Note: the PDK is modified. The flow below ran on IHP SG13G2 with a modified .lib file, in which the cells' delays, pin capacitances and power were randomly rescaled. The results are therefore not those of the original IHP SG13G2. The other PDK files (.lef, .gds, wire RC) are unchanged.

===== src/rtl/mem_pkg.sv =====
// Shared types and constants for the MEM pipeline stage: op/size codes, FSM states,
// byte-enable patterns and EX/MEM, MEM/WB latch payloads.
package mem_pkg;

    localparam logic [1:0] MEM_LOAD  = 2'b01;
    localparam logic [1:0] MEM_STORE = 2'b11;

    localparam logic [1:0] SZ_BYTE = 2'b00;
    localparam logic [1:0] SZ_HALF = 2'b01;

    localparam logic [3:0] BE_WORD    = 4'b1111;
    localparam logic [3:0] BE_HALF_LO = 4'b0011;
    localparam logic [3:0] BE_HALF_HI = 4'b1100;
    localparam logic [3:0] BE_BYTE0   = 4'b0001;

    typedef enum logic {
        ST_IDLE = 1'b0,
        ST_WAIT = 1'b1
    } mem_state_t;

    typedef struct packed {
        logic [4:0]  wb;
        logic [1:0]  op;
        logic [1:0]  size;
        logic        sgn;
        logic        jl;
        logic [31:0] link;
        logic [31:0] alu;
        logic [31:0] regb;
        logic [4:0]  rd;
    } ex_mem_t;

    typedef struct packed {
        logic [4:0]  wb;
        logic        jl;
        logic [31:0] rdata;
        logic [31:0] alu;
        logic [4:0]  rd;
        logic [31:0] link;
    } mem_wb_t;

    function automatic logic is_access(input logic [1:0] op);
        return (op == MEM_LOAD) || (op == MEM_STORE);
    endfunction

    // Stores never write the register file; only loads carry memory data forward.
    function automatic mem_wb_t to_mem_wb(input ex_mem_t e, input logic [31:0] load_data);
        mem_wb_t w;
        w.wb    = (e.op == MEM_STORE) ? 5'd0 : e.wb;
        w.jl    = e.jl;
        w.rdata = (e.op == MEM_LOAD) ? load_data : 32'd0;
        w.alu   = e.alu;
        w.rd    = e.rd;
        w.link  = e.link;
        return w;
    endfunction

endpackage


===== src/rtl/mem_lane_align.sv =====
// Byte-lane steering for data-memory accesses: byte enables, store-data replication,
// load extraction/extension and alignment check. Subword support under SUBWORD_ACCESS_EN.
module mem_lane_align
    import mem_pkg::*;
(
    input  logic [1:0]  size,
    input  logic        sgn,
    input  logic [1:0]  addr_lo,
    input  logic [31:0] store_data,
    input  logic [31:0] rdata,
    output logic [3:0]  be,
    output logic [31:0] wdata,
    output logic [31:0] load_data,
    output logic        misaligned
);

`ifdef SUBWORD_ACCESS_EN
    logic [31:0] shifted;

    always_comb begin
        be         = BE_WORD;
        wdata      = store_data;
        misaligned = 1'b0;
        shifted    = rdata >> {addr_lo, 3'b000};
        load_data  = rdata;
        if (size == SZ_BYTE) begin
            be        = BE_BYTE0 << addr_lo;
            wdata     = {4{store_data[7:0]}};
            load_data = {{24{sgn & shifted[7]}}, shifted[7:0]};
        end else if (size == SZ_HALF) begin
            be         = addr_lo[1] ? BE_HALF_HI : BE_HALF_LO;
            wdata      = {2{store_data[15:0]}};
            load_data  = {{16{sgn & shifted[15]}}, shifted[15:0]};
            misaligned = addr_lo[0];
        end else begin
            misaligned = (addr_lo != 2'b00);
        end
    end
`else
    // Word-only build: size/sign controls and subword constants have no effect.
    logic unused_cfg;
    assign unused_cfg = ^{size, sgn, SZ_BYTE, SZ_HALF, BE_HALF_LO, BE_HALF_HI, BE_BYTE0};

    assign be         = BE_WORD;
    assign wdata      = store_data;
    assign load_data  = rdata;
    assign misaligned = (addr_lo != 2'b00);
`endif

endmodule


===== src/rtl/memory_access_stage.sv =====
// MEM stage: runs EX/MEM loads/stores over a req/ack data-memory port, stalls upstream
// while busy and registers the MEM/WB latch on the falling edge. Option: SUBWORD_ACCESS_EN.
module memory_access_stage
    import mem_pkg::*;
#(
    parameter int unsigned AW      = 32,
    parameter int unsigned TIMEOUT = 16
) (
    input  logic          clk,
    input  logic          rst,
    input  logic [4:0]    inWB,
    input  logic [1:0]    inMEM,
    input  logic [1:0]    inSize,
    input  logic          inSigned,
    input  logic          inJL,
    input  logic [31:0]   inNextInstructionAddress,
    input  logic [31:0]   inALUResult,
    input  logic [31:0]   inRegB,
    input  logic [4:0]    inRegF_wreg,
    output logic          dmem_req,
    output logic          dmem_we,
    output logic [AW-1:0] dmem_addr,
    output logic [31:0]   dmem_wdata,
    output logic [3:0]    dmem_be,
    input  logic          dmem_ack,
    input  logic [31:0]   dmem_rdata,
    output logic          stall,
    output logic          mem_err,
    output logic [31:0]   MEM_AluResult,
    output logic [4:0]    MEM_rd,
    output logic          MEM_regF_wr,
    output logic [4:0]    outWB,
    output logic          outJL,
    output logic [31:0]   outReadData,
    output logic [31:0]   outALUResult,
    output logic [4:0]    outRegF_wreg,
    output logic [31:0]   outNextInstructionAddress
);

    localparam int unsigned CW = $clog2(TIMEOUT + 1);

    mem_state_t    state;
    logic [CW-1:0] cnt;
    ex_mem_t       live;
    ex_mem_t       held;
    ex_mem_t       act;
    mem_wb_t       wb_q;

    logic [3:0]    align_be;
    logic [31:0]   align_wdata;
    logic [31:0]   align_ldata;
    logic          align_mis;
    logic          start;
    logic          misaligned_op;
    logic          timed_out;

    always_comb begin
        live      = '0;
        live.wb   = inWB;
        live.op   = inMEM;
        live.size = inSize;
        live.sgn  = inSigned;
        live.jl   = inJL;
        live.link = inNextInstructionAddress;
        live.alu  = inALUResult;
        live.regb = inRegB;
        live.rd   = inRegF_wreg;
    end

    // While waiting, the request is driven from the captured copy so it stays stable.
    assign act = (state == ST_WAIT) ? held : live;

    mem_lane_align u_lane_align (
        .size       (act.size),
        .sgn        (act.sgn),
        .addr_lo    (act.alu[1:0]),
        .store_data (act.regb),
        .rdata      (dmem_rdata),
        .be         (align_be),
        .wdata      (align_wdata),
        .load_data  (align_ldata),
        .misaligned (align_mis)
    );

    assign start         = (state == ST_IDLE) && is_access(live.op) && !align_mis;
    assign misaligned_op = (state == ST_IDLE) && is_access(live.op) && align_mis;
    assign timed_out     = (state == ST_WAIT) && !dmem_ack && (cnt == CW'(TIMEOUT));

    // Request and stall are gated by reset so an aborted access drops at once.
    always_comb begin
        dmem_req   = rst && (start || (state == ST_WAIT));
        stall      = rst && (start || ((state == ST_WAIT) && !dmem_ack && !timed_out));
        dmem_we    = dmem_req && (act.op == MEM_STORE);
        dmem_addr  = dmem_req ? AW'(act.alu) : '0;
        dmem_wdata = dmem_req ? align_wdata : 32'd0;
        dmem_be    = dmem_req ? align_be : 4'd0;
    end

    assign MEM_regF_wr   = inWB[0] & ~(inMEM == MEM_STORE);
    assign MEM_AluResult = inJL ? inNextInstructionAddress : inALUResult;
    assign MEM_rd        = inRegF_wreg;

    always_ff @(negedge clk or negedge rst) begin
        if (!rst) begin
            state   <= ST_IDLE;
            cnt     <= '0;
            held    <= '0;
            wb_q    <= '0;
            mem_err <= 1'b0;
        end else begin
            case (state)
                ST_IDLE: begin
                    if (start) begin
                        state <= ST_WAIT;
                        cnt   <= CW'(1);
                        held  <= live;
                    end else if (misaligned_op) begin
                        mem_err <= 1'b1;
                        wb_q    <= '0;
                    end else begin
                        wb_q <= to_mem_wb(live, 32'd0);
                    end
                end
                ST_WAIT: begin
                    if (dmem_ack) begin
                        state <= ST_IDLE;
                        wb_q  <= to_mem_wb(held, align_ldata);
                    end else if (timed_out) begin
                        state   <= ST_IDLE;
                        mem_err <= 1'b1;
                        wb_q    <= '0;
                    end else begin
                        cnt <= cnt + CW'(1);
                    end
                end
                default: state <= ST_IDLE;
            endcase
        end
    end

    assign outWB                     = wb_q.wb;
    assign outJL                     = wb_q.jl;
    assign outReadData               = wb_q.rdata;
    assign outALUResult              = wb_q.alu;
    assign outRegF_wreg              = wb_q.rd;
    assign outNextInstructionAddress = wb_q.link;

endmodule


===== config.mk =====
export PLATFORM = ihp-sg13g2
export DESIGN_NAME = memory_access_stage
export DESIGN_NICKNAME = d
export VERILOG_FILES = /design/src/rtl/mem_pkg.sv /design/src/rtl/mem_lane_align.sv /design/src/rtl/memory_access_stage.sv
export SDC_FILE = /design/constraint.sdc
export NUM_CORES = 1
export LEC_CHECK = 0
export BUFFER_PORTS_ARGS = -buffer_cell sg13g2_buf_2
export CORE_AREA = 18 18 256 259
export DETAILED_ROUTE_END_ITERATION = 7
export DIE_AREA = 0 0 274 277
export LIB_FILES = /design/modified/sg13g2_stdcell_typ_1p20V_25C.lib
export PLACE_DENSITY = 0.68
export SLEW_MARGIN = 20
export SYNTH_ARGS = -nofsm -noshare
export SYNTH_HDL_FRONTEND = slang
export SYNTH_HIERARCHICAL = 1
export SYNTH_SLANG_ARGS = --single-unit

===== constraint.sdc =====
create_clock -name clk -period 1.7 [get_ports clk]
set_input_delay 0.34 -clock clk [delete_from_list [all_inputs] [get_ports clk]]
set_output_delay 0.34 -clock clk [all_outputs]
set_load 0.03 [all_outputs]

===== ihp-sg13g2_excerpts/config.mk =====
# Excerpt of ihp-sg13g2/config.mk
# A value set with ?= is a default, which the design's own settings replace.
export DONT_USE_CELLS += \
sg13g2_lgcp_1 \
sg13g2_sighold \
sg13g2_slgcp_1 \
sg13g2_dfrbp_2
export IO_PLACER_V ?= Metal2
export IO_PLACER_H ?= Metal3
export CORE_MARGIN ?= 17.5
export PLACE_DENSITY ?= 0.65
export MIN_ROUTING_LAYER    ?= Metal2
export MAX_ROUTING_LAYER    ?= Metal5

===== ihp-sg13g2_excerpts/tech.lef =====
# Excerpt of ihp-sg13g2/lef/sg13g2_tech.lef
LAYER Metal1
  TYPE ROUTING ;
  DIRECTION HORIZONTAL ;
  PITCH 0.42 ;
  WIDTH 0.16 ;
END Metal1
LAYER Metal2
  TYPE ROUTING ;
  DIRECTION VERTICAL ;
  PITCH 0.48 ;
  WIDTH 0.20 ;
END Metal2
LAYER Metal3
  TYPE ROUTING ;
  DIRECTION HORIZONTAL ;
  PITCH 0.42 ;
  WIDTH 0.20 ;
END Metal3
LAYER Metal4
  TYPE ROUTING ;
  DIRECTION VERTICAL ;
  PITCH 0.48 ;
  WIDTH 0.20 ;
END Metal4
LAYER Metal5
  TYPE ROUTING ;
  DIRECTION HORIZONTAL ;
  PITCH 0.42 ;
  WIDTH 0.20 ;
END Metal5
# Excerpt of ihp-sg13g2/lef/sg13g2_stdcell.lef
SITE CoreSite
  CLASS CORE ;
  SIZE 0.48 BY 3.78 ;
END CoreSite

===== ihp-sg13g2_excerpts/setRC.tcl =====
# Excerpt of ihp-sg13g2/setRC.tcl
# kohm/um and pF/um, for estimates until the routed wires are extracted.
set_layer_rc -layer Metal2 -resistance 2.53519E-03 -capacitance 1.69121E-04
set_layer_rc -layer Metal3 -resistance 1.54329E-03 -capacitance 1.82832E-04
set_layer_rc -layer Metal4 -resistance 6.31424E-04 -capacitance 1.66454E-04
set_layer_rc -layer Metal5 -resistance 6.84051E-04 -capacitance 8.57431E-05
set_wire_rc -signal -resistance 2.07259E-03 -capacitance 1.73072E-04
set_wire_rc -clock -resistance 2.48603E-03 -capacitance 1.44812E-04

===== ihp-sg13g2_excerpts/modified/cells.lib =====
/* modified .lib (not the original values) */
/* Excerpt of the modified library that the flow read. It holds, for a selection of cell families,
   the type with the most instances after synthesis of the first run. The tables are samples, cut to
   their first index points. Other cells, attributes and tables are omitted. */
/* /design/modified/sg13g2_stdcell_typ_1p20V_25C.lib (modified) */
library (sg13g2_stdcell_typ_1p20V_25C) {
  delay_model : table_lookup;
  capacitive_load_unit (1,pf);
  leakage_power_unit : "1pW";
  time_unit : "1ns";
  voltage_unit : "1V";
  input_threshold_pct_fall : 50;
  input_threshold_pct_rise : 50;
  nom_voltage : 1.2;
  output_threshold_pct_fall : 50;
  output_threshold_pct_rise : 50;
  slew_lower_threshold_pct_fall : 20;
  slew_lower_threshold_pct_rise : 20;
  slew_upper_threshold_pct_fall : 80;
  slew_upper_threshold_pct_rise : 80;
  power_lut_template (POWER_7x7ds1) {
    variable_1 : input_transition_time;
    variable_2 : total_output_net_capacitance;
  }
  lu_table_template (TIMING_DELAY_7x7ds1) {
    variable_1 : input_net_transition;
    variable_2 : total_output_net_capacitance;
  }
  power_lut_template (passive_POWER_7x1ds1) {
    variable_1 : input_transition_time;
  }
  cell (sg13g2_a22oi_1) {
    area : 10.8486;
    cell_leakage_power : 80.5417;
    pin (Y) {
      direction : "output";
      function : "!((A1*A2)+(B1*B2))";
      max_capacitance : 0.3;
      timing () {
        related_pin : "A1";
        timing_sense : negative_unate;
        timing_type : combinational;
        cell_rise (TIMING_DELAY_7x7ds1) {
          index_1 ("0.0186, 0.0966");
          index_2 ("0.001, 0.0234");
          values ( \
            "0.041638, 0.142873", \
            "0.0631616, 0.168519" \
          );
        }
      }
    }
    pin (A1) {
      direction : "input";
      capacitance : 0.00332086;
      rise_capacitance : 0.00329621;
      fall_capacitance : 0.00334552;
    }
    pin (A2) {
      direction : "input";
      capacitance : 0.00331239;
      rise_capacitance : 0.00336735;
      fall_capacitance : 0.00325743;
    }
    pin (B1) {
      direction : "input";
      capacitance : 0.00325052;
      rise_capacitance : 0.0033973;
      fall_capacitance : 0.00310375;
    }
    pin (B2) {
      direction : "input";
      capacitance : 0.00322647;
      rise_capacitance : 0.00329431;
      fall_capacitance : 0.00315864;
    }
  }
  cell (sg13g2_and2_1) {
    area : 9.072;
    cell_leakage_power : 71.5572;
    pin (X) {
      direction : "output";
      function : "(A*B)";
      max_capacitance : 0.3;
      timing () {
        related_pin : "A";
        timing_sense : positive_unate;
        timing_type : combinational;
        cell_rise (TIMING_DELAY_7x7ds1) {
          index_1 ("0.0186, 0.0966, 0.174");
          index_2 ("0.001, 0.0234");
          values ( \
            "0.053038, 0.108066", \
            "0.0787898, 0.134596", \
            "0.0956888, 0.152156" \
          );
        }
      }
    }
    pin (A) {
      direction : "input";
      capacitance : 0.00279682;
      rise_capacitance : 0.00279881;
      fall_capacitance : 0.00279481;
    }
    pin (B) {
      direction : "input";
      capacitance : 0.00278973;
      rise_capacitance : 0.00284845;
      fall_capacitance : 0.00273101;
    }
  }
  cell (sg13g2_buf_1) {
    area : 7.2576;
    cell_leakage_power : 67.2934;
    pin (X) {
      direction : "output";
      function : "A";
      max_capacitance : 0.3;
      timing () {
        related_pin : "A";
        timing_sense : positive_unate;
        timing_type : combinational;
        cell_rise (TIMING_DELAY_7x7ds1) {
          index_1 ("0.0186, 0.0966, 0.174");
          index_2 ("0.001, 0.0234, 0.039");
          values ( \
            "0.0497009, 0.115315, 0.158891", \
            "0.0829743, 0.149228, 0.192875", \
            "0.103788, 0.170779, 0.214343" \
          );
        }
      }
      internal_power () {
        related_pin : "A";
        rise_power (POWER_7x7ds1) {
          index_1 ("0.0186, 0.0966, 0.174");
          index_2 ("0.001, 0.0234");
          values ( \
            "0.00468582, 0.00502202", \
            "0.0044633, 0.00473887", \
            "0.00449445, 0.00469661" \
          );
        }
      }
    }
    pin (A) {
      direction : "input";
      capacitance : 0.00185598;
      rise_capacitance : 0.00188004;
      fall_capacitance : 0.00183192;
    }
  }
  cell (sg13g2_dfrbpq_1) {
    area : 48.9888;
    cell_leakage_power : 357.361;
    pin (Q) {
      direction : "output";
      function : "IQ";
      max_capacitance : 0.3;
      timing () {
        related_pin : "CLK";
        timing_sense : non_unate;
        timing_type : rising_edge;
        cell_rise (TIMING_DELAY_7x7ds1) {
          index_1 ("0.0186, 0.0966");
          index_2 ("0.001, 0.0234, 0.039");
          values ( \
            "0.131302, 0.186107, 0.222492", \
            "0.162862, 0.21815, 0.254633" \
          );
        }
      }
    }
    pin (CLK) {
      direction : "input";
      capacitance : 0.00296356;
      rise_capacitance : 0.0031772;
      fall_capacitance : 0.0027143;
      internal_power () {
        rise_power (passive_POWER_7x1ds1) {
          index_1 ("0.0186, 0.0966, 0.174");
          values ( \
            "0.00762229, 0.00735574, 0.00737396" \
          );
        }
      }
    }
    pin (D) {
      direction : "input";
      capacitance : 0.00151899;
      rise_capacitance : 0.0015082;
      fall_capacitance : 0.0015298;
    }
    pin (RESET_B) {
      direction : "input";
      capacitance : 0.00544273;
      rise_capacitance : 0.00545335;
      fall_capacitance : 0.00543387;
    }
    ff (IQ,IQN) {
      clear : "RESET_B'";
      clocked_on : "CLK";
      next_state : "D";
    }
  }
  cell (sg13g2_inv_1) {
    area : 5.4432;
    cell_leakage_power : 51.6626;
    pin (Y) {
      direction : "output";
      function : "!(A)";
      max_capacitance : 0.3;
      timing () {
        related_pin : "A";
        timing_sense : negative_unate;
        timing_type : combinational;
        cell_rise (TIMING_DELAY_7x7ds1) {
          index_1 ("0.0186, 0.0966, 0.174");
          index_2 ("0.001, 0.0234, 0.039");
          values ( \
            "0.0137783, 0.0568809, 0.0858518", \
            "0.0266884, 0.0853439, 0.115469", \
            "0.0331377, 0.10789, 0.141529" \
          );
        }
      }
    }
    pin (A) {
      direction : "input";
      capacitance : 0.00229396;
      rise_capacitance : 0.00233536;
      fall_capacitance : 0.00225257;
    }
  }
  cell (sg13g2_mux2_1) {
    area : 18.144;
    cell_leakage_power : 105.926;
    pin (X) {
      direction : "output";
      function : "(!S*A0)+(S*A1)";
      max_capacitance : 0.3;
      timing () {
        related_pin : "A0";
        timing_sense : positive_unate;
        timing_type : combinational;
        cell_rise (TIMING_DELAY_7x7ds1) {
          index_1 ("0.0186, 0.0966, 0.174");
          index_2 ("0.001, 0.0234");
          values ( \
            "0.0715415, 0.135491", \
            "0.103701, 0.167952", \
            "0.125585, 0.190644" \
          );
        }
      }
      internal_power () {
        related_pin : "S";
        rise_power (POWER_7x7ds1) {
          index_1 ("0.0186, 0.0966");
          index_2 ("0.001, 0.0234, 0.039");
          values ( \
            "0.00789679, 0.00822791, 0.00825184", \
            "0.00781732, 0.00813166, 0.00818246" \
          );
        }
      }
    }
    pin (A0) {
      direction : "input";
      capacitance : 0.00314202;
      rise_capacitance : 0.00319;
      fall_capacitance : 0.00309403;
    }
    pin (A1) {
      direction : "input";
      capacitance : 0.00325961;
      rise_capacitance : 0.0033074;
      fall_capacitance : 0.00321182;
    }
    pin (S) {
      direction : "input";
      capacitance : 0.00570685;
      rise_capacitance : 0.00575915;
      fall_capacitance : 0.00565455;
    }
  }
  cell (sg13g2_nand2_1) {
    area : 7.2576;
    cell_leakage_power : 34.9356;
    pin (Y) {
      direction : "output";
      function : "!(A*B)";
      max_capacitance : 0.3;
      timing () {
        related_pin : "A";
        timing_sense : negative_unate;
        timing_type : combinational;
        cell_rise (TIMING_DELAY_7x7ds1) {
          index_1 ("0.0186, 0.0966");
          index_2 ("0.001, 0.0234");
          values ( \
            "0.0172657, 0.0660138", \
            "0.0332163, 0.0984299" \
          );
        }
      }
    }
    pin (A) {
      direction : "input";
      capacitance : 0.00285707;
      rise_capacitance : 0.00289836;
      fall_capacitance : 0.00281578;
    }
    pin (B) {
      direction : "input";
      capacitance : 0.00294834;
      rise_capacitance : 0.00306507;
      fall_capacitance : 0.0028316;
    }
  }
  cell (sg13g2_nor2_1) {
    area : 7.2576;
    cell_leakage_power : 42.291;
    pin (Y) {
      direction : "output";
      function : "!(A+B)";
      max_capacitance : 0.3;
      timing () {
        related_pin : "A";
        timing_sense : negative_unate;
        timing_type : combinational;
        cell_rise (TIMING_DELAY_7x7ds1) {
          index_1 ("0.0186, 0.0966");
          index_2 ("0.001, 0.0234, 0.039");
          values ( \
            "0.0419479, 0.172917, 0.262696", \
            "0.0656106, 0.20404, 0.294121" \
          );
        }
      }
    }
    pin (A) {
      direction : "input";
      capacitance : 0.00316231;
      rise_capacitance : 0.00313267;
      fall_capacitance : 0.00319195;
    }
    pin (B) {
      direction : "input";
      capacitance : 0.00303582;
      rise_capacitance : 0.00311248;
      fall_capacitance : 0.00295915;
    }
  }
  cell (sg13g2_o21ai_1) {
    area : 9.072;
    cell_leakage_power : 105.111;
    pin (Y) {
      direction : "output";
      function : "!((A1+A2)*B1)";
      max_capacitance : 0.3;
      timing () {
        related_pin : "A1";
        timing_sense : negative_unate;
        timing_type : combinational;
        cell_rise (TIMING_DELAY_7x7ds1) {
          index_1 ("0.0186, 0.0966");
          index_2 ("0.001, 0.0234, 0.039");
          values ( \
            "0.0601573, 0.201264, 0.297886", \
            "0.0858135, 0.230429, 0.327305" \
          );
        }
      }
    }
    pin (A1) {
      direction : "input";
      capacitance : 0.0028321;
      rise_capacitance : 0.00290991;
      fall_capacitance : 0.00275429;
    }
    pin (A2) {
      direction : "input";
      capacitance : 0.0028061;
      rise_capacitance : 0.00296313;
      fall_capacitance : 0.00264907;
    }
    pin (B1) {
      direction : "input";
      capacitance : 0.00269609;
      rise_capacitance : 0.00277168;
      fall_capacitance : 0.0026205;
    }
  }
  cell (sg13g2_or2_1) {
    area : 9.072;
    cell_leakage_power : 86.1713;
    pin (X) {
      direction : "output";
      function : "(A+B)";
      max_capacitance : 0.3;
      timing () {
        related_pin : "A";
        timing_sense : positive_unate;
        timing_type : combinational;
        cell_rise (TIMING_DELAY_7x7ds1) {
          index_1 ("0.0186, 0.0966");
          index_2 ("0.001, 0.0234");
          values ( \
            "0.0552394, 0.119894", \
            "0.0916598, 0.156827" \
          );
        }
      }
    }
    pin (A) {
      direction : "input";
      capacitance : 0.00192563;
      rise_capacitance : 0.00191825;
      fall_capacitance : 0.00193299;
    }
    pin (B) {
      direction : "input";
      capacitance : 0.00179175;
      rise_capacitance : 0.00183219;
      fall_capacitance : 0.00175131;
    }
  }
  cell (sg13g2_tiehi) {
    area : 7.2576;
    cell_leakage_power : 23.8071;
    pin (L_HI) {
      direction : "output";
      function : "1";
    }
  }
  cell (sg13g2_xor2_1) {
    area : 14.5152;
    cell_leakage_power : 86.864;
    pin (X) {
      direction : "output";
      function : "(A^B)";
      max_capacitance : 0.3;
      timing () {
        related_pin : "A";
        timing_sense : non_unate;
        timing_type : combinational;
        cell_rise (TIMING_DELAY_7x7ds1) {
          index_1 ("0.0186, 0.0966, 0.174");
          index_2 ("0.001, 0.0234, 0.039");
          values ( \
            "0.0640116, 0.207827, 0.306326", \
            "0.0952002, 0.243906, 0.342725", \
            "0.114287, 0.274277, 0.373923" \
          );
        }
      }
    }
    pin (A) {
      direction : "input";
      capacitance : 0.00666451;
      rise_capacitance : 0.00674383;
      fall_capacitance : 0.00658518;
    }
    pin (B) {
      direction : "input";
      capacitance : 0.00595731;
      rise_capacitance : 0.00605145;
      fall_capacitance : 0.00586316;
    }
  }
}

Results with the modified .lib:
# The excerpt's cells in the synthesized netlist of the first run

Cells by type:

| library cell                  | number | total area (µm²) |
|---|---|---|
| mux2_1                        | 251    | 4554.1 |
| dfrbpq_1                      | 226    | 11071.5 |
| inv_1                         | 114    | 620.5 |
| buf_1                         | 111    | 805.6 |
| a22oi_1                       | 70     | 759.4 |
| o21ai_1                       | 50     | 453.6 |
| and2_1                        | 43     | 390.1 |
| nand2_1                       | 42     | 304.8 |
| nor2_1                        | 34     | 246.8 |
| xor2_1                        | 1      | 14.5 |
| or2_1                         | 1      | 9.1 |
| tiehi                         | 1      | 7.3 |
| types not in the excerpt (13) | 126    | 1486.0 |
| all cells                     | 1070   | 20723.2 |

Results with the modified .lib:
==> results of run 1 <==
-- repair_timing --
item	4_1_cts	5_1_grt
gates resized for setup	232	65
setup endpoints to repair	401	401
pin swaps	3	8
setup buffers	23	7
-- layout make-up --
| type | instances | area share, % |
|---|---|---|
| clock inverter | 224 | 4.174 |
| sequential | 223 | 37.40 |
| timing repair buffer | 613 | 25.29 |
| inverter | 113 | 2.211 |
| clock buffer | 33 | 4.751 |
| tie | 4 | 0.09937 |
| multi-input combinational | 572 | 26.07 |
-- per-layer routing --
metal   vias up  part of all wire [%]
Metal1     5106                     -
Metal4        2                   2.5
Metal3      142                    44
Metal5        -                     0
Metal2     4360                    54
-- worst paths after layout --
check | slack [ns] | to | cells after the start
max | -0.85 | dmem_be[3] | 10
max in group asynchronous | 0.11 | held[42] | 3
min reg2reg | 0.23 | held[108] | 2
min | 0.23 | held[108] | 2
min in group asynchronous | 1.30 | held[50] | 2
max reg2reg | 0.17 | outWB[2] | 15
-- stage by stage --
stage               cells  setup WS [ns]
floorplan            1064        -0.7246
CTS                  1776        -0.8225
finish               1782        -0.8454
global placement     1503        -0.7596
global route         1782        -0.9346
detailed placement   1503        -0.7850
-- tightest hold or removal path, cell delays in order, from the launching register on --
cell      delay, ns
dfrbpq_1       0.14
nand2_1        0.03
o21ai_1        0.03
-- cells in the final DEF, fill, tap and decap left out, drive strengths merged, types with 2 or more instances in the layout --
cell type / count
a22oi: 70
and2: 43
nand3: 9
o21ai: 50
dfrbpq: 223
inv: 337
nand2: 42
nor2b: 34
a21oi: 34
mux2: 245
nor2: 34
buf: 646
nor3: 2
tiehi: 4
nand2b: 4
-- report_power, final --
| part | total, W | switching (W) | internal [W] |
|---|---|---|---|
| combinational | 0.00661 | 0.00345 | 0.00316 |
| sequential | 0.00783 | 0.000858 | 0.00698 |
| clock | 0.00445 | 0.00209 | 0.00235 |
| total | 0.0189 | 0.00641 | 0.0125 |
-- state kept, by name, summed over array words and instances, names as in the netlist --
| signal | count |
|---|---|
| held | 109 |
| state | 1 |
| cnt | 5 |
| outRegF_wreg | 5 |
| outJL | 1 |
| outWB | 5 |
| mem_err | 1 |
| outNextInstructionAddress | 32 |
| outALUResult | 32 |
| outReadData | 32 |
==> run summary, run 1 <==
The number of port buffers is 360. The global-route wire length before repair is 77000 um. Global routing consumed, on the Metal3 layer, between 10% and 20% of the routing resources. The startpoint identified for the worst register-to-register timing path is state. The largest stage delay on the critical path is between 0.15 and 0.2 ns. Across all setup checks in the final design, the least slack found is -0.8454 ns.

Setup repair after global routing could not meet its margin everywhere. For this design, the sink count on the clock tree is 223. Across the VDD grid, the largest voltage drop is 11.27 mV.

In this run, the number of DRC markers left after iteration 0 of detailed routing was 428. The routed design has 52840 um of wire. Entering global routing, the biggest net connects 9 pins.

The longest clock path from root to sink contains 3 buffers. The total negative slack for setup checks is -140.74 ns. The required time of the worst setup path came out at 1.36 ns. The combined area of all synthesized cells came out at approximately 20000 um2. The class of the most critical hold timing path is flop to flop. The global-route usage over all layers came out at 8.678%. The largest driver fanout on the critical path came out at 8.

The Metal2 wire length came out at around 28000 um. The ratio of routed vias to standard cells is ~5.4. After the last flow step, the layout net total stands at around 1900. The via count of the first global-routing pass came out at 10230. At the pin with the least slew margin, the transition time is between 0.2 and 0.25 ns. The number of tap cells inserted came out at 0. The repair_antennas step left the layout with diodes totalling 0.

On the critical path, the stage with the largest delay is an instance of dfrbpq_2. The wire length on Metal4 came out at roughly 1300 um. The remaining antenna violation count is 0. Overall power consumption after layout is estimated at between 0.015 and 0.02 W. At the end of the flow the core is filled with cells to approximately 52%. The initial utilization of the core area, before any placement, comes to between 30% and 40%. The max-slew violation count is 0. Final hold analysis gives a worst-case slack of 0.2338 ns. The final-report hold violation count came out at 0.

The highest-utilization routing layer at the global route stage is Metal2. The clock latency on the worst-skew pair is between 0.3 and 0.4 ns. The count of vias placed by the detailed router is around 9600. The count of buffering cells on the critical path with inverters included is 5.

The area of the multi-input gates came out at roughly 7600 um2. The setup violation total in the final timing report is about 400. The height of the chip came out at approximately 280 um. The final routed DRC violation total is 0. Once placement finished, the instance area stood at approximately 24000 um2. The clock skew came out at ~0.0087 ns. The routed length on Metal3 came out at 23090 um.

Once detailed placement completed, the half-perimeter wirelength came to ~40000 um. The Metal2 track demand over resource came out at between 20% and 30%. The global-route track usage on Metal4 came out at less than 1%. The number of warnings issued by yosys is 4. The leakage component of the power came out at 904.0 nW. The endpoint arrival time on the critical path is around 2.2 ns. The flow ran to the end, but the final reports show violations. The worst setup path is captured at an output pin. The critical path is of the flop to output pin type.

The worst setup path is launched from a flop. The count of boundary I/O pins came out at roughly 360. After clock tree synthesis, the clock-pin slew on the worst setup and hold paths is 0.02 ns. The number of maximum-capacitance constraint violations is 0. The most critical setup path has its startpoint at state.

The clock buffer count from CTS came out at 33. In the synthesized netlist, the number of instances is ~1100. The die boundary width is 274 um. The floorplan has between 60 and 70 rows. The hold path startpoint is held[108]. Global routing finished with a remaining overflow of 0. The tree is rooted in a buf_8. The checks that failed: setup timing. The wire length per cell after detailed routing is 29.65 um. Registers take 10930 um2. TritonCTS built the clock tree. The overall die area came out at around 76000 um2. The area of the core is ~57000 um2. The H-tree depth came out at 2.

The number of antenna violations at the first check in global routing is 0. The layout overhead on the synthesized area is 42.71%. For this run, the detailed router's first-pass iteration total came to 6. Summing all non-filler instances in the final layout gives an area of between 20000 and 30000 um2.

The layout filler cell count is ~3100. Traced cell by cell, the critical path runs through mux2_1 -> or2_1 -> nand2b_1 -> a21o_2 -> buf_8 -> inv_16 -> buf_16 -> buf_16 -> and2_2 -> buf_8. The number of hold buffers added after cts is 0.

The power density over the cells came out at between 600 and 700 nW/um2. On the critical path the largest part of the delay comes from buffers and inverters. The max-fanout violation count is 0. The ratio of cells with drive above 1 in the final layout is roughly 34%. The headroom to the max-slew limit is between 90% and 100%. The post-synthesis area per instance is between 15 and 20 um2. The weighted congestion at the end of routability-driven global placement is 0.5837.
No activity file was read; power rests on OpenSTA's default activity.
==> run 2: changes to the inputs <==
--- a/config.mk
+++ b/config.mk
@@ -9,8 +9,9 @@
 export CORE_AREA = 18 18 256 259
 export DETAILED_ROUTE_END_ITERATION = 7
 export DIE_AREA = 0 0 274 277
+export GPL_TIMING_DRIVEN = 1
 export LIB_FILES = /design/modified/sg13g2_stdcell_typ_1p20V_25C.lib
-export PLACE_DENSITY = 0.68
+export RECOVER_POWER = 50
 export SLEW_MARGIN = 20
 export SYNTH_ARGS = -nofsm -noshare
 export SYNTH_HDL_FRONTEND = slang
Results with the modified .lib:
==> run summary, run 2 (synthesized netlist as in run 1, its figures left out) <==
The H-tree depth is 2 (unchanged). The final reports fail on setup timing. The number of cells on the worst reg-to-reg path is 10 (-5). The maximum number of pins on one net before global-route repair came out at 9 (unchanged). The largest driver fanout on the critical path came to 8 (unchanged). The transition at the pin with the smallest max-transition slack is 0.3078 ns (+0.07743 ns). The setup slack of the worst register-to-register path was 0.31 ns (+0.14 ns). The kind of end point of the critical path is an output pin.

The clock transition at the registers of the reported paths is 0.02 ns (about the same). The leakage component of the power is 911.1 nW (+0.78%). The final routed DRC violation total came to 0 (unchanged). The layout overhead on the synthesized area came out at 38.89%. The post-place setup slack is -0.7657 ns (+0.01931 ns). The power density over the cells is 651.9 nW/um2 (+0.79%). The count of vias placed by the detailed router was 9310 (-3.1%). The remaining antenna violation count came out at 0 (unchanged). The height of the chip is 277 um (unchanged). The buffer depth of the longest clock path is 3 (unchanged). The tree is rooted in a buf_8. The weighted congestion at the end of routability-driven global placement came out at 0.5901 (+1.1%). The endpoint arrival time on the critical path was 2.22 ns (about the same). The number of tap cells inserted is 0 (unchanged). The first-pass iteration count of the detailed router is 4 (-2). The destination of the worst hold path is held[110]. The hold path depth is 2 (unchanged). The die boundary width was 274 um (unchanged). Setup repair after global routing could not meet its margin everywhere. The design area was 28430 um2 (-2.7%).

The CTS sink count is 223 (unchanged). The final-report hold violation count came out at 0 (unchanged). The number of port buffers came out at 360 (unchanged).

The switching power share of the total came to 33.95% (+0.046 points). The global-route wire length before repair is 76590 um (-0.54%). The clock skew came out at 0.01097 ns (+0.002269 ns). The clock latency on the worst-skew pair came out at 0.31 ns (about the same).

The count of boundary I/O pins came out at 364 (unchanged). The net switching power of the design came out at 0.006293 W (-1.8%). The routed wire length came out at 51190 um (-3.1%). The wire length per cell after detailed routing came to 29.32 um (-1.1%). The Metal2 wire length came out at 27030 um (-5.0%). The effective utilization at floorplan came to 36.18% (unchanged). The setup slack after layout was -0.8644 ns (-0.01901 ns). In this run the critical register-to-register path is captured at outALUResult[5].

TritonCTS built the clock tree. The library cell used most frequently in the layout, excluding fill and tap cells, is buf_2. The remaining global-route overflow is 0 (unchanged).

In the layout the commonest cells are buf_2 (347), inv_1 (336), mux2_1 (245). The number of rows in the core area came to 63 (unchanged). The proportion of power drawn by the clock network came to 24.0% (+0.5 points). The clock buffer count from CTS is 33 (unchanged). The internal power component is 0.01224 W (-2.0%). The area of placed instances is 24150 um2 (-0.58%). The number of DRC markers in iteration 0 is 396 (-7.5%). The max-fanout violation count came out at 0 (unchanged). The number of nets at the end of the flow is 1894 (-1.9%). The HPWL after detailed placement is 39530 um (-1.5%). The overall die area is 75900 um2 (unchanged). The worst setup path category is flop to output pin. The wire length on Metal4 came out at 697 um (-47%). The class of the most critical hold timing path is flop to flop. The flip-flop count of the largest register, all copies and words added came out at 109 (unchanged). The antenna diode count came out at 0 (unchanged). The sequential cell area was 10930 um2 (unchanged). The number of antenna violations at the first check in global routing is 0 (unchanged). The max-slew violation count is 0 (unchanged). The combinational share of power is 33.7% (-1.3 points). The register share of total power came to 42.3% (+0.8 points). The number of hold buffers added after cts came out at 0 (unchanged). The headroom to the max-slew limit is 87.73% (-3.1 points).

The number of maximum-capacitance constraint violations came out at 0 (unchanged). The setup violation total in the final timing report came out at 487 (+21%). The hold path startpoint is held[110].

The via count of the first global-routing pass came to 10190 (-0.34%). The required time of the worst setup path is 1.36 ns (about the same). The global-route usage over all layers came out at 8.617% (-0.061 points). The kind of launch point of the worst setup path is a flop. The routed length on Metal3 is 23470 um (+1.6%). The post-route worst hold slack was 0.2313 ns (-0.002508 ns). The ratio of cells with drive above 1 in the final layout came to 33.33% (-0.67 points). The area of the multi-input gates is 7619 um2 (about the same). The layout filler cell count was 3160 (+1.3%). The worst supply voltage drop on vdd was 11.06 mV (-1.9%). The run finished, with violations left. The startpoint identified for the worst register-to-register timing path is state.

The ratio of routed vias to standard cells came to 5.332 (-1.1%). Counting flops per register, the top entry is held. The area of the core came to 56580 um2 (unchanged).
==> run 2: cell type report <==
cell class	count	share of cell area (%)
clock buffer	33	4.882
clock inverter	224	4.288
inverter	113	2.265
multi-input combinational	572	26.80
sequential	223	38.43
tie	4	0.1021
timing repair buffer	577	23.24
==> run 2: metrics by stage <==
stage	util [%]	power [W]	cells	TNS (ns)
2_1_floorplan	-	0.01246	1064	-117.94
3_3_place_gp	42.68	0.01395	1484	-222.22
3_5_place_dp	42.68	0.01404	1484	-226.31
4_1_cts	50.16	0.01856	1745	-135.16
5_1_grt	50.25	0.01971	1746	-155.80
6_report	50.25	0.01853	1746	-126.38
==> run 2: layer usage <==
metal / up-vias / track usage, % / share of wire, %
Metal1: 5043 / - / -
Metal2: 4171 / 20.84 / 53
Metal3: 96 / 14.21 / 46
Metal4: 0 / 0.1363 / 1.4
Metal5: - / 0 / 0
==> run 2: worst max-delay path by stage <==
stage                         from                            end  slack, ns
global route                 state                 dmem_wdata[10]      -0.96
floorplan                    state                          stall      -0.72
CTS                          state                  dmem_wdata[9]      -0.88
detailed placement  inALUResult[0]  outNextInstructionAddress[14]      -0.77
global placement    inALUResult[1]  outNextInstructionAddress[13]      -0.74
finish                       state                 dmem_wdata[10]      -0.86
==> run 2: repair_timing <==
item | in CTS | in global routing
resized for setup | 247 | 21
pin swaps | 4 | 4
endpoints found under the setup margin | 401 | 401
setup buffers | 6 | 1
==> run 2: power by group through the flow <==
stage          clock network, W  logic, W  registers, W
2_1_floorplan          0.000601   0.00350       0.00835
3_3_place_gp           0.000601   0.00552       0.00782
3_5_place_dp           0.000601   0.00559       0.00785
6_report                0.00445   0.00624       0.00784
4_1_cts                 0.00445   0.00625       0.00785
5_1_grt                 0.00493   0.00675       0.00803
==> run 2: worst max-delay path, stage by stage, from the launching register on <==
cell	delay (ns)
dfrbpq_2	0.18
mux2_1	0.15
or2_1	0.14
nand2b_1	0.08
a21o_1	0.12
buf_8	0.10
inv_16	0.02
buf_16	0.06
buf_1	0.06
and2_2	0.08
buf_8	0.08
